File: src/rtl/mips_pkg.sv
// rtl/mips_pkg.sv - shared sizes and register index constants for the MIPS datapath
//
// Purpose: common widths and architectural register numbers used by the
//          register file and by write-address selection upstream.
// Ports:   none (package).
package mips_pkg;

  localparam int DATA_W = 32;
  localparam int ADDR_W = 5;

  // Architectural register numbers. REG_RA is the jal link target.
  localparam logic [4:0] REG_ZERO = 5'd0;
  localparam logic [4:0] REG_AT   = 5'd1;
  localparam logic [4:0] REG_SP   = 5'd29;
  localparam logic [4:0] REG_RA   = 5'd31;

endpackage : mips_pkg

File: src/rtl/mips_reg_word.sv
// rtl/mips_reg_word.sv - one general-purpose register with synchronous reset and load enable
//
// Purpose: storage for a single register-file entry.
// Ports:
//   clk     in   clock, rising edge
//   reset   in   synchronous active-high clear; wins over i_load
//   i_load  in   load i_d at the next rising edge
//   i_d     in   [W-1:0] data to load
//   o_q     out  [W-1:0] stored value
module mips_reg_word #(
  parameter int W = 32
) (
  input  logic         clk,
  input  logic         reset,
  input  logic         i_load,
  input  logic [W-1:0] i_d,
  output logic [W-1:0] o_q
);

  logic [W-1:0] r_q;

  always_ff @(posedge clk) begin
    if (reset) begin
      r_q <= '0;
    end else if (i_load) begin
      r_q <= i_d;
    end
  end

  assign o_q = r_q;

endmodule : mips_reg_word

File: src/rtl/mips_reg_file.sv
// rtl/mips_reg_file.sv - 32-entry MIPS register file, two combinational reads, one write
//
// Purpose: GPR file feeding ALU operand A (port 1) and operand B / store data
//          (port 2). $0 has no storage and always reads zero.
// Ports:
//   clk       in   clock, rising edge
//   reset     in   synchronous active-high clear of all registers
//   rd_addr1  in   [ADDR_W-1:0] rs address
//   rd_addr2  in   [ADDR_W-1:0] rt address
//   wr_en     in   RegWrite
//   wr_addr   in   [ADDR_W-1:0] write-back address
//   wr_data   in   [DATA_W-1:0] write-back data
//   rd_data1  out  [DATA_W-1:0] operand A
//   rd_data2  out  [DATA_W-1:0] operand B / store data
module mips_reg_file
  import mips_pkg::*;
#(
  parameter int DATA_W = mips_pkg::DATA_W,
  parameter int ADDR_W = mips_pkg::ADDR_W,
  parameter bit BYPASS = 1'b1
) (
  input  logic              clk,
  input  logic              reset,
  input  logic [ADDR_W-1:0] rd_addr1,
  input  logic [ADDR_W-1:0] rd_addr2,
  input  logic              wr_en,
  input  logic [ADDR_W-1:0] wr_addr,
  input  logic [DATA_W-1:0] wr_data,
  output logic [DATA_W-1:0] rd_data1,
  output logic [DATA_W-1:0] rd_data2
);

  localparam int DEPTH     = 2 ** ADDR_W;
  // $at is the lowest register that actually has storage.
  localparam int FIRST_REG = int'(REG_AT);

  logic [DATA_W-1:0] w_regs [DEPTH];
  logic              w_wr_live;
  logic              w_byp1;
  logic              w_byp2;

  assign w_regs[0] = '0;

  // A write only takes effect outside reset and never to $0; the same
  // qualifier gates forwarding so a lost write is never forwarded either.
  assign w_wr_live = wr_en && !reset && (wr_addr != '0);

  for (genvar i = FIRST_REG; i < DEPTH; i++) begin : g_word
    localparam logic [ADDR_W-1:0] IDX = ADDR_W'(i);

    mips_reg_word #(.W(DATA_W)) u_word (
      .clk    (clk),
      .reset  (reset),
      .i_load (wr_en && (wr_addr == IDX)),
      .i_d    (wr_data),
      .o_q    (w_regs[i])
    );
  end

  // Forwarding of wr_data is safe only because write-back data never
  // depends on this cycle's read data (guaranteed by control).
  assign w_byp1 = BYPASS && w_wr_live && (wr_addr == rd_addr1);
  assign w_byp2 = BYPASS && w_wr_live && (wr_addr == rd_addr2);

  assign rd_data1 = w_byp1 ? wr_data : w_regs[rd_addr1];
  assign rd_data2 = w_byp2 ? wr_data : w_regs[rd_addr2];

endmodule : mips_reg_file

File: config.mk
export PLATFORM = ihp-sg13g2
export DESIGN_NAME = mips_reg_file
export DESIGN_NICKNAME = d
export VERILOG_FILES = /design/src/rtl/mips_pkg.sv /design/src/rtl/mips_reg_word.sv /design/src/rtl/mips_reg_file.sv
export SDC_FILE = /design/constraint.sdc
export NUM_CORES = 2
export LEC_CHECK = 0
export BUFFER_PORTS_ARGS = -buffer_cell sg13g2_buf_2
export CAP_MARGIN = 5
export CORE_MARGIN = 20
export CORE_UTILIZATION = 64
export CTS_CLUSTER_SIZE = 5
export DETAILED_ROUTE_END_ITERATION = 10
export GPL_TIMING_DRIVEN = 0
export MAX_ROUTING_LAYER = Metal4
export PLACE_DENSITY = 0.87
export SETUP_SLACK_MARGIN = 0.1
export SLEW_MARGIN = 15
export SYNTH_ARGS = -nofsm -noshare
export SYNTH_HDL_FRONTEND = slang
export SYNTH_HIERARCHICAL = 1
export SYNTH_SLANG_ARGS = --single-unit
export TNS_END_PERCENT = 1
File: constraint.sdc
create_clock -name clk -period 2.3 [get_ports clk]
set_input_delay 0.46 -clock clk [delete_from_list [all_inputs] [get_ports clk]]
set_output_delay 0.46 -clock clk [all_outputs]
set_load 0.02 [all_outputs]
File: ihp-sg13g2_excerpts/config.mk
# Some lines of ihp-sg13g2/config.mk
# A value set with ?= is a default, which the design's own settings replace.
export DONT_USE_CELLS += \
sg13g2_lgcp_1 \
sg13g2_sighold \
sg13g2_slgcp_1 \
sg13g2_dfrbp_2
export IO_PLACER_V ?= Metal2
export IO_PLACER_H ?= Metal3
export MIN_ROUTING_LAYER    ?= Metal2
export MAX_ROUTING_LAYER    ?= Metal5
File: ihp-sg13g2_excerpts/tech.lef
# Some lines of ihp-sg13g2/lef/sg13g2_tech.lef
LAYER Metal2
  TYPE ROUTING ;
  DIRECTION VERTICAL ;
  PITCH 0.48 ;
  WIDTH 0.20 ;
END Metal2
LAYER Metal3
  TYPE ROUTING ;
  DIRECTION HORIZONTAL ;
  PITCH 0.42 ;
  WIDTH 0.20 ;
END Metal3
LAYER Metal4
  TYPE ROUTING ;
  DIRECTION VERTICAL ;
  PITCH 0.48 ;
  WIDTH 0.20 ;
END Metal4
LAYER Metal5
  TYPE ROUTING ;
  DIRECTION HORIZONTAL ;
  PITCH 0.42 ;
  WIDTH 0.20 ;
END Metal5
# Some lines of ihp-sg13g2/lef/sg13g2_stdcell.lef
SITE CoreSite
  CLASS CORE ;
  SIZE 0.48 BY 3.78 ;
END CoreSite
File: ihp-sg13g2_excerpts/setRC.tcl
# Some lines of ihp-sg13g2/setRC.tcl
# Resistance in kohm and capacitance in pF, per um of wire. Final timing uses extracted values instead.
set_layer_rc -layer Metal2 -resistance 2.53519E-03 -capacitance 1.69121E-04
set_layer_rc -layer Metal3 -resistance 1.54329E-03 -capacitance 1.82832E-04
set_layer_rc -layer Metal4 -resistance 6.31424E-04 -capacitance 1.66454E-04
set_layer_rc -layer Metal5 -resistance 6.84051E-04 -capacitance 8.57431E-05
set_wire_rc -signal -resistance 2.07259E-03 -capacitance 1.73072E-04
set_wire_rc -clock -resistance 2.48603E-03 -capacitance 1.44812E-04
File: ihp-sg13g2_excerpts/cells.lib
/* Excerpt of the cell library that the flow read, with its values unchanged. Cells: for some kinds
   of gate, the type with the most total area after synthesis. It also covers part of the worst
   setup path after layout. Delay tables are given for some arcs of that path, cut to the rows and
   columns near its slews and loads. Where several tables fit an arc's edges, the slowest sets its
   delay; tables that set no delay on this path are left out. The other tables are samples, cut to
   their first index points. Everything else is left out. */
/* ihp-sg13g2/lib/sg13g2_stdcell_typ_1p20V_25C.lib */
library (sg13g2_stdcell_typ_1p20V_25C) {
  delay_model : table_lookup;
  capacitive_load_unit (1,pf);
  leakage_power_unit : "1pW";
  time_unit : "1ns";
  voltage_unit : "1V";
  input_threshold_pct_fall : 50;
  input_threshold_pct_rise : 50;
  nom_temperature : 25;
  nom_voltage : 1.2;
  output_threshold_pct_fall : 50;
  output_threshold_pct_rise : 50;
  slew_lower_threshold_pct_fall : 20;
  slew_lower_threshold_pct_rise : 20;
  slew_upper_threshold_pct_fall : 80;
  slew_upper_threshold_pct_rise : 80;
  operating_conditions (sg13g2_stdcell_typ_1p20V_25C) {
    process : 1;
    temperature : 25;
    voltage : 1.2;
  }
  lu_table_template (TIMING_DELAY_7x7ds1) {
    variable_1 : input_net_transition;
    variable_2 : total_output_net_capacitance;
  }
  power_lut_template (passive_POWER_7x1ds1) {
    variable_1 : input_transition_time;
  }
  cell (sg13g2_a21oi_2) {
    area : 14.5152;
    cell_leakage_power : 228.946;
    pin (Y) {
      direction : "output";
      function : "!((A1*A2)+B1)";
    }
    pin (A1) {
      direction : "input";
      capacitance : 0.00581304;
    }
    pin (A2) {
      direction : "input";
      capacitance : 0.00608028;
    }
    pin (B1) {
      direction : "input";
      capacitance : 0.00564011;
    }
  }
  cell (sg13g2_a22oi_1) {
    area : 10.8486;
    pin (Y) {
      direction : "output";
      function : "!((A1*A2)+(B1*B2))";
      timing () {
        related_pin : "B1";
        timing_sense : negative_unate;
        timing_type : combinational;
        when : "(A1 * !A2)";
        cell_rise (TIMING_DELAY_7x7ds1) {
          index_1 ("0.3294, 0.6408");
          index_2 ("0.001, 0.0234, 0.039, 0.0648");
          values ( \
            "0.1374, 0.321113, 0.41991, 0.572738", \
            "0.176961, 0.416226, 0.535882, 0.70812" \
          );
        }
      }
    }
    pin (A1) {
      direction : "input";
      capacitance : 0.00310361;
    }
    pin (A2) {
      direction : "input";
      capacitance : 0.00309569;
    }
    pin (B1) {
      direction : "input";
      capacitance : 0.00303787;
    }
    pin (B2) {
      direction : "input";
      capacitance : 0.00301539;
    }
  }
  cell (sg13g2_buf_16) {
    area : 45.36;
    cell_leakage_power : 1385.39;
    pin (X) {
      direction : "output";
      function : "A";
    }
    pin (A) {
      direction : "input";
      capacitance : 0.0170499;
    }
  }
  cell (sg13g2_buf_8) {
    area : 23.5872;
    pin (X) {
      direction : "output";
      function : "A";
      timing () {
        related_pin : "A";
        timing_sense : positive_unate;
        timing_type : combinational;
        cell_fall (TIMING_DELAY_7x7ds1) {
          index_1 ("0.0186, 0.0966, 0.174");
          index_2 ("0.001, 0.1872");
          values ( \
            "0.0630408, 0.128584", \
            "0.100198, 0.166951", \
            "0.124937, 0.193854" \
          );
        }
      }
    }
    pin (A) {
      direction : "input";
      capacitance : 0.00856578;
    }
  }
  cell (sg13g2_dfrbpq_1) {
    area : 48.9888;
    cell_leakage_power : 510.516;
    pin (Q) {
      direction : "output";
      function : "IQ";
    }
    pin (CLK) {
      direction : "input";
      capacitance : 0.00276968;
      internal_power () {
        rise_power (passive_POWER_7x1ds1) {
          index_1 ("0.0186, 0.0966");
          values ( \
            "0.0110468, 0.0106605" \
          );
        }
      }
    }
    pin (D) {
      direction : "input";
      capacitance : 0.00141962;
    }
    pin (RESET_B) {
      direction : "input";
      capacitance : 0.00508666;
    }
    ff (IQ,IQN) {
      clear : "RESET_B'";
      clocked_on : "CLK";
      next_state : "D";
    }
  }
  cell (sg13g2_mux4_1) {
    area : 38.1024;
    cell_leakage_power : 464.975;
    pin (X) {
      direction : "output";
      function : "(A0*(!S0*!S1))+(A1*(S0*!S1))+(A2*(!S0*S1))+(A3*(S0*S1))";
      timing () {
        related_pin : "S1";
        timing_sense : negative_unate;
        timing_type : combinational;
        when : "(A1 * !A3 * S0)";
        cell_rise (TIMING_DELAY_7x7ds1) {
          index_1 ("0.0186, 0.0966");
          index_2 ("0.0234, 0.039, 0.0648");
          values ( \
            "0.174014, 0.218732, 0.29096", \
            "0.206935, 0.251626, 0.323848" \
          );
        }
      }
    }
    pin (A0) {
      direction : "input";
      capacitance : 0.0027824;
    }
    pin (A1) {
      direction : "input";
      capacitance : 0.00275974;
    }
    pin (A2) {
      direction : "input";
      capacitance : 0.00278105;
    }
    pin (A3) {
      direction : "input";
      capacitance : 0.00284281;
    }
    pin (S0) {
      direction : "input";
      capacitance : 0.00824878;
    }
    pin (S1) {
      direction : "input";
      capacitance : 0.00501805;
    }
  }
  cell (sg13g2_nand2b_1) {
    area : 9.072;
    cell_leakage_power : 128.618;
    pin (Y) {
      direction : "output";
      function : "!(!A_N*B)";
      timing () {
        related_pin : "A_N";
        timing_sense : positive_unate;
        timing_type : combinational;
        cell_rise (TIMING_DELAY_7x7ds1) {
          index_1 ("0.0966, 0.174");
          index_2 ("0.001, 0.0234");
          values ( \
            "0.0854411, 0.151485", \
            "0.106475, 0.173123" \
          );
        }
      }
    }
    pin (A_N) {
      direction : "input";
      capacitance : 0.00224218;
    }
    pin (B) {
      direction : "input";
      capacitance : 0.00302537;
    }
  }
  cell (sg13g2_nand4_1) {
    area : 10.8864;
    pin (Y) {
      direction : "output";
      function : "!(A*B*C*D)";
      timing () {
        related_pin : "C";
        timing_sense : negative_unate;
        timing_type : combinational;
        cell_fall (TIMING_DELAY_7x7ds1) {
          index_1 ("0.0186, 0.0966");
          index_2 ("0.0234, 0.039, 0.0648");
          values ( \
            "0.257114, 0.379621, 0.581898", \
            "0.287102, 0.410026, 0.612881" \
          );
        }
      }
    }
    pin (A) {
      direction : "input";
      capacitance : 0.00287103;
    }
    pin (B) {
      direction : "input";
      capacitance : 0.00301034;
    }
    pin (C) {
      direction : "input";
      capacitance : 0.00302907;
    }
    pin (D) {
      direction : "input";
      capacitance : 0.00299934;
    }
  }
}
* Cells and area after synthesis, for the excerpt's cell types
** Instances and area
- dfrbpq_1 :: count 992, area of all instances 48596.9 um2
- mux4_1 :: count 462, area of all instances 17603.3 um2
- a21oi_2 :: count 868, area of all instances 12599.2 um2
- nand2b_1 :: count 1034, area of all instances 9380.4 um2
- buf_16 :: count 128, area of all instances 5806.1 um2
- buf_8 :: count 132, area of all instances 3113.5 um2
- a22oi_1 :: count 129, area of all instances 1399.5 um2
- nand4_1 :: count 14, area of all instances 152.4 um2
- other types (28) :: count 2116, area of all instances 19395.9 um2
- all cells :: count 5875, area of all instances 118047.2 um2

* Slew, load and delay along the final worst setup path
Extracted parasitics: loads include the wires, and delays are computed at the effective capacitance, not at the whole load.
** Launch
- Kind :: input -> output
- Arrival at the input port :: 0.4600 ns
** Arc by arc
- buf_16 :: timing arc A to X, edge in and out fall to fall, input wire delay 0.0010 ns, slew at the input 0.0020 ns, fanout 5, output load 0.0832 pF, cell delay 0.0661 ns
- buf_16 :: timing arc A to X, edge in and out fall to fall, input wire delay 0.0066 ns, slew at the input 0.0326 ns, fanout 3, output load 0.0764 pF, cell delay 0.0799 ns
- buf_8 :: timing arc A to X, edge in and out fall to fall, input wire delay 0.0028 ns, slew at the input 0.0297 ns, fanout 8, output load 0.1149 pF, cell delay 0.1004 ns
- buf_8 :: timing arc A to X, edge in and out fall to fall, input wire delay 0.0123 ns, slew at the input 0.0646 ns, fanout 3, output load 0.1014 pF, cell delay 0.1125 ns
- buf_16 :: timing arc A to X, edge in and out fall to fall, input wire delay 0.0113 ns, slew at the input 0.0604 ns, fanout 8, output load 0.1698 pF, cell delay 0.0972 ns
- buf_16 :: timing arc A to X, edge in and out fall to fall, input wire delay 0.0176 ns, slew at the input 0.0583 ns, fanout 2, output load 0.0223 pF, cell delay 0.0856 ns
- buf_8 :: timing arc A to X, edge in and out fall to fall, input wire delay 0.0022 ns, slew at the input 0.0216 ns, fanout 8, output load 0.1426 pF, cell delay 0.0980 ns
- mux4_1 :: timing arc S1 to X, edge in and out fall to rise, input wire delay 0.0042 ns, slew at the input 0.0722 ns, fanout 1, output load 0.0281 pF, cell delay 0.2089 ns
- nand2b_1 :: timing arc A_N to Y, edge in and out rise to rise, input wire delay 0.0025 ns, slew at the input 0.1280 ns, fanout 1, output load 0.0046 pF, cell delay 0.1047 ns
- nand4_1 :: timing arc C to Y, edge in and out rise to fall, input wire delay 0.0003 ns, slew at the input 0.0354 ns, fanout 1, output load 0.0523 pF, cell delay 0.4869 ns
- a22oi_1 :: timing arc B1 to Y, edge in and out fall to rise, input wire delay 0.0066 ns, slew at the input 0.5891 ns, fanout 1, output load 0.0384 pF, cell delay 0.5081 ns
- buf_2 :: timing arc A to X, edge in and out rise to rise, input wire delay 0.0082 ns, slew at the input 0.4313 ns, fanout 1, output load 0.0274 pF, cell delay 0.2132 ns
** At the end point
- Arrival :: 2.6994 ns
- Data required time :: 1.8400 ns
- Setup slack :: -0.8594 ns

==> results.yml <==
critical_path:
  setup.worst_path.start_class: "input port"
  worst_endpoint_required_time_ps: 1840
  critPathMaxStageDelay_ps: 510
  critical_path_peak_fanout: 8
  path_delay_family: "buffers and inverters"
  worstSetupPathDepth: 12
  critPathBufInv: 8
  worst_setup_path_startpoint: "rd_addr1[0]"
  worst-setup-path-type: "input port to primary output"
  worstPathArrival_ps: 2700
  regToRegEndpoint: "g_word[12].u_word/o_q[24]$_SDFFE_PP0P_"
  r2r_cells: 2
  r2r_setup_slack_ps: 1660
  cells_along_the_critical_path: "buf_16, buf_16, buf_8, buf_8, buf_16, buf_16, buf_8, mux4_1, nand2b_1, nand4_1, a22oi_1, buf_2"
  timing.critical_path.to: "rd_data1[20]"
  cp-end-kind: "primary output"
  worst_path_max_delay_cell: "sg13g2_a22oi_1"
  regToRegStartpoint: "g_word[12].u_word/o_q[24]$_SDFFE_PP0P_"
  crit_top_cell: "sg13g2_buf_16"
yosys:
  yosys_warnings: 34
  synth.top_cells.by_area: "sg13g2_dfrbpq_1 41%, sg13g2_mux4_1 15%, sg13g2_a21oi_2 11%"
  synthesis.instances: 5875
  ys_seq_elements: 992
  syn-mean-instance-area_um2: 20.1
  synth-seq-area-share_pct: 41.2
  synthFlopType: "sg13g2_dfrbpq_1"
  synthesis.area_mm2: 0.118
  synth.distinct_cells: 36
  yosysTopAreaCell: "sg13g2_dfrbpq_1"
  netlist.area_leader.share_pct: 41.2
clock_network:
  cts.sink_count: 992
  cts_buffers: 248
  ctsRootBufferMaster: "sg13g2_buf_16"
  tritoncts: "done"
  clock_transition_at_the_register_clock_pins_on_the_worst_setup_and_hold_paths_after_cts_ps: 20
  htree_num_levels: 5
  clk_latency_ps: 440
  cts.path.max_buffers: 4
die:
  tap_cells: 0
  row_count: 112
  io-pin-count: 114
  die-height_um: 469
  die_w_um: 469
  fp.dieArea_mm2: 0.220
  coreArea_mm2: 0.182
  initial_utilization_pct: 65.0
route:
  drt_pass1_iterations: 11
  initialDrtViolationCount: 12000
  final_antenna_net_count: 0
  via_per_inst: 8.39
  detailroute.via_count: 66400
  detail_route.wirelength_um: 472000
  drc: 296
  wl_per_cell_um: 59.7
final_layout:
  fill_cells: 5498
  seq_area_mm2: 0.0486
  finalNonFillerCells: 7910
  most-common-layout-cells: "1050 x sg13g2_nand2_1, 1033 x sg13g2_nand2b_1, 992 x sg13g2_dfrbpq_1, 992 x sg13g2_tiehi, 897 x sg13g2_a21oi_2"
  layout.nets: 7942
  area_delta_synth_final_pct: 25.1
  multi_input_area_mm2: 0.0572
  most_common_cell_after_layout_fill_and_taps_aside: "sg13g2_nand2_1"
  layout-drive-gt1-share_pct: 26.6
  finish.instance_area_mm2: 0.148
  number_of_flip_flops_in_the_largest_register: 992
placed_design:
  dp.final_hpwl_um: 335000
  post-place-cells: 7605
  placed_cell_area_mm2: 0.131
  gp_congestion: 0.817
  port_buf_inserts: 99
global_route:
  grt_busiest_layer: "Metal2"
  groute.layer.metal3.usage_pct: 37.9
  groute.layer.metal4.usage_pct: 12.3
  globalRoutemetal2Util_pct: 53.9
  grt_antenna_before_repair: 4
  grt_overflow: 0
  grt_pass1_wl_um: 601000
  gr-usage-all-layers_pct: 34.9
  grt_max_degree: 17
  first_global_vias: 57800
run:
  drv_cap: 0
sta:
  final_hold_vios: 0
  finalMaxSlewViolations: 0
  setup_viol: 109
  timing.final.ws_setup_ps: -859
  setup-tns-final_ps: -35250
  number_of_max_fanout_violations_in_the_final_report: 2
  timing_worst_slew_pin_value_ps: 697
  period_needed_ps: 3160
  fmaxAchievable_ghz: 0.317
  finClkSkew_ps: 0
  hold_slack_ps: 268
  fin_crit_sh_pct: 137
  worst_slew_margin_rel_pct: 72.2
  rsz0062_at_grt: "yes"
status:
  failing_checks: "DRC, fanout limit, setup timing"
  outcome: "finished, violations left"
power:
  power-per-cell-area_mw_per_mm2: 348
  power_leakage_nw: 3710
  max-vdd-ir-drop_mv: 13.3
hold_path:
  worst_hold_path_type: "input port to register"
  hold-path-cell-count: 3
## cells in the mapped netlist (87+ instances only)
| library cell | number |
|---|---|
| sg13g2_nand2_1 | 1051 |
| sg13g2_nand2b_1 | 1034 |
| sg13g2_dfrbpq_1 | 992 |
| sg13g2_a21oi_2 | 868 |
| sg13g2_mux4_1 | 462 |
| sg13g2_buf_2 | 191 |
| sg13g2_a21oi_1 | 168 |
| sg13g2_mux2_1 | 162 |
| sg13g2_buf_8 | 132 |
| sg13g2_a22oi_1 | 129 |
| sg13g2_buf_16 | 128 |
| sg13g2_buf_4 | 87 |
## power by group
group	switching (mW)	internal (mW)
clock	7.05	16.1
combinational	2.69	1.95
sequential	0.0789	23.5
## tightest hold or removal path: stages
cell and delay, ps:
sg13g2_buf_2 100, sg13g2_nand2_1 70, sg13g2_a21oi_2 50
## per-stage QoR
stage          power [mW]  setup WS [ps]  utilization [%]
2_1_floorplan        26.0            274                -
3_3_place_gp         27.2           -839             69.3
3_5_place_dp         27.6          -2450             72.0
4_1_cts              50.4           -592             80.4
5_1_grt              51.7           -706             81.3
6_report             51.4           -859             81.3
## layer usage
metal / routed length, um / part of all wire (%)
Metal2: 169000 / 36
Metal3: 192000 / 41
Metal4: 112000 / 24
Metal5: 0 / 0
## worst min path at each step
stage / start / endpoint / slack, ps
4_1_cts: wr_data[3] / g_word[31].u_word/o_q[3]$_SDFFE_PP0P_ / 210
3_3_place_gp: g_word[28].u_word/o_q[29]$_SDFFE_PP0P_ / g_word[28].u_word/o_q[29]$_SDFFE_PP0P_ / 300
6_report: wr_data[3] / g_word[31].u_word/o_q[3]$_SDFFE_PP0P_ / 270
2_1_floorplan: g_word[20].u_word/o_q[29]$_SDFFE_PP0P_ / g_word[20].u_word/o_q[29]$_SDFFE_PP0P_ / 290
5_1_grt: wr_data[3] / g_word[31].u_word/o_q[3]$_SDFFE_PP0P_ / 200
3_5_place_dp: g_word[18].u_word/o_q[0]$_SDFFE_PP0P_ / g_word[18].u_word/o_q[0]$_SDFFE_PP0P_ / 310
## timing repair
item / CTS / global route
setup buffers: 13 / 25
setup endpoints to repair: 64 / 352
pin swaps: 58 / 45
hold buffers: 0 / 0
gates resized for setup: 595 / 148
## area by class of cell
| class | instances | area share, % |
|---|---|---|
| Inverter | 57 | 0.214 |
| Multi-Input combinational cell | 4226 | 38.8 |
| Timing Repair Buffer | 806 | 6.34 |
| Buffer | 569 | 9.02 |
| Sequential cell | 992 | 32.9 |
| Antenna cell | 12 | 0.0442 |
| Tie cell | 992 | 4.87 |
| Clock buffer | 256 | 7.85 |
## kinds of logic after synthesis
family	after synthesis	synth area share [%]
AND/OR/NAND/NOR	2296	16.0
AO/OA/AOI/OAI	1296	14.5
flip-flops	992	41.2
buffers and inverters	626	10.6
multiplexers	624	17.4
other	31	0.191
XOR/XNOR	10	0.123
Note: power is estimated with default switching activity, not from simulation.
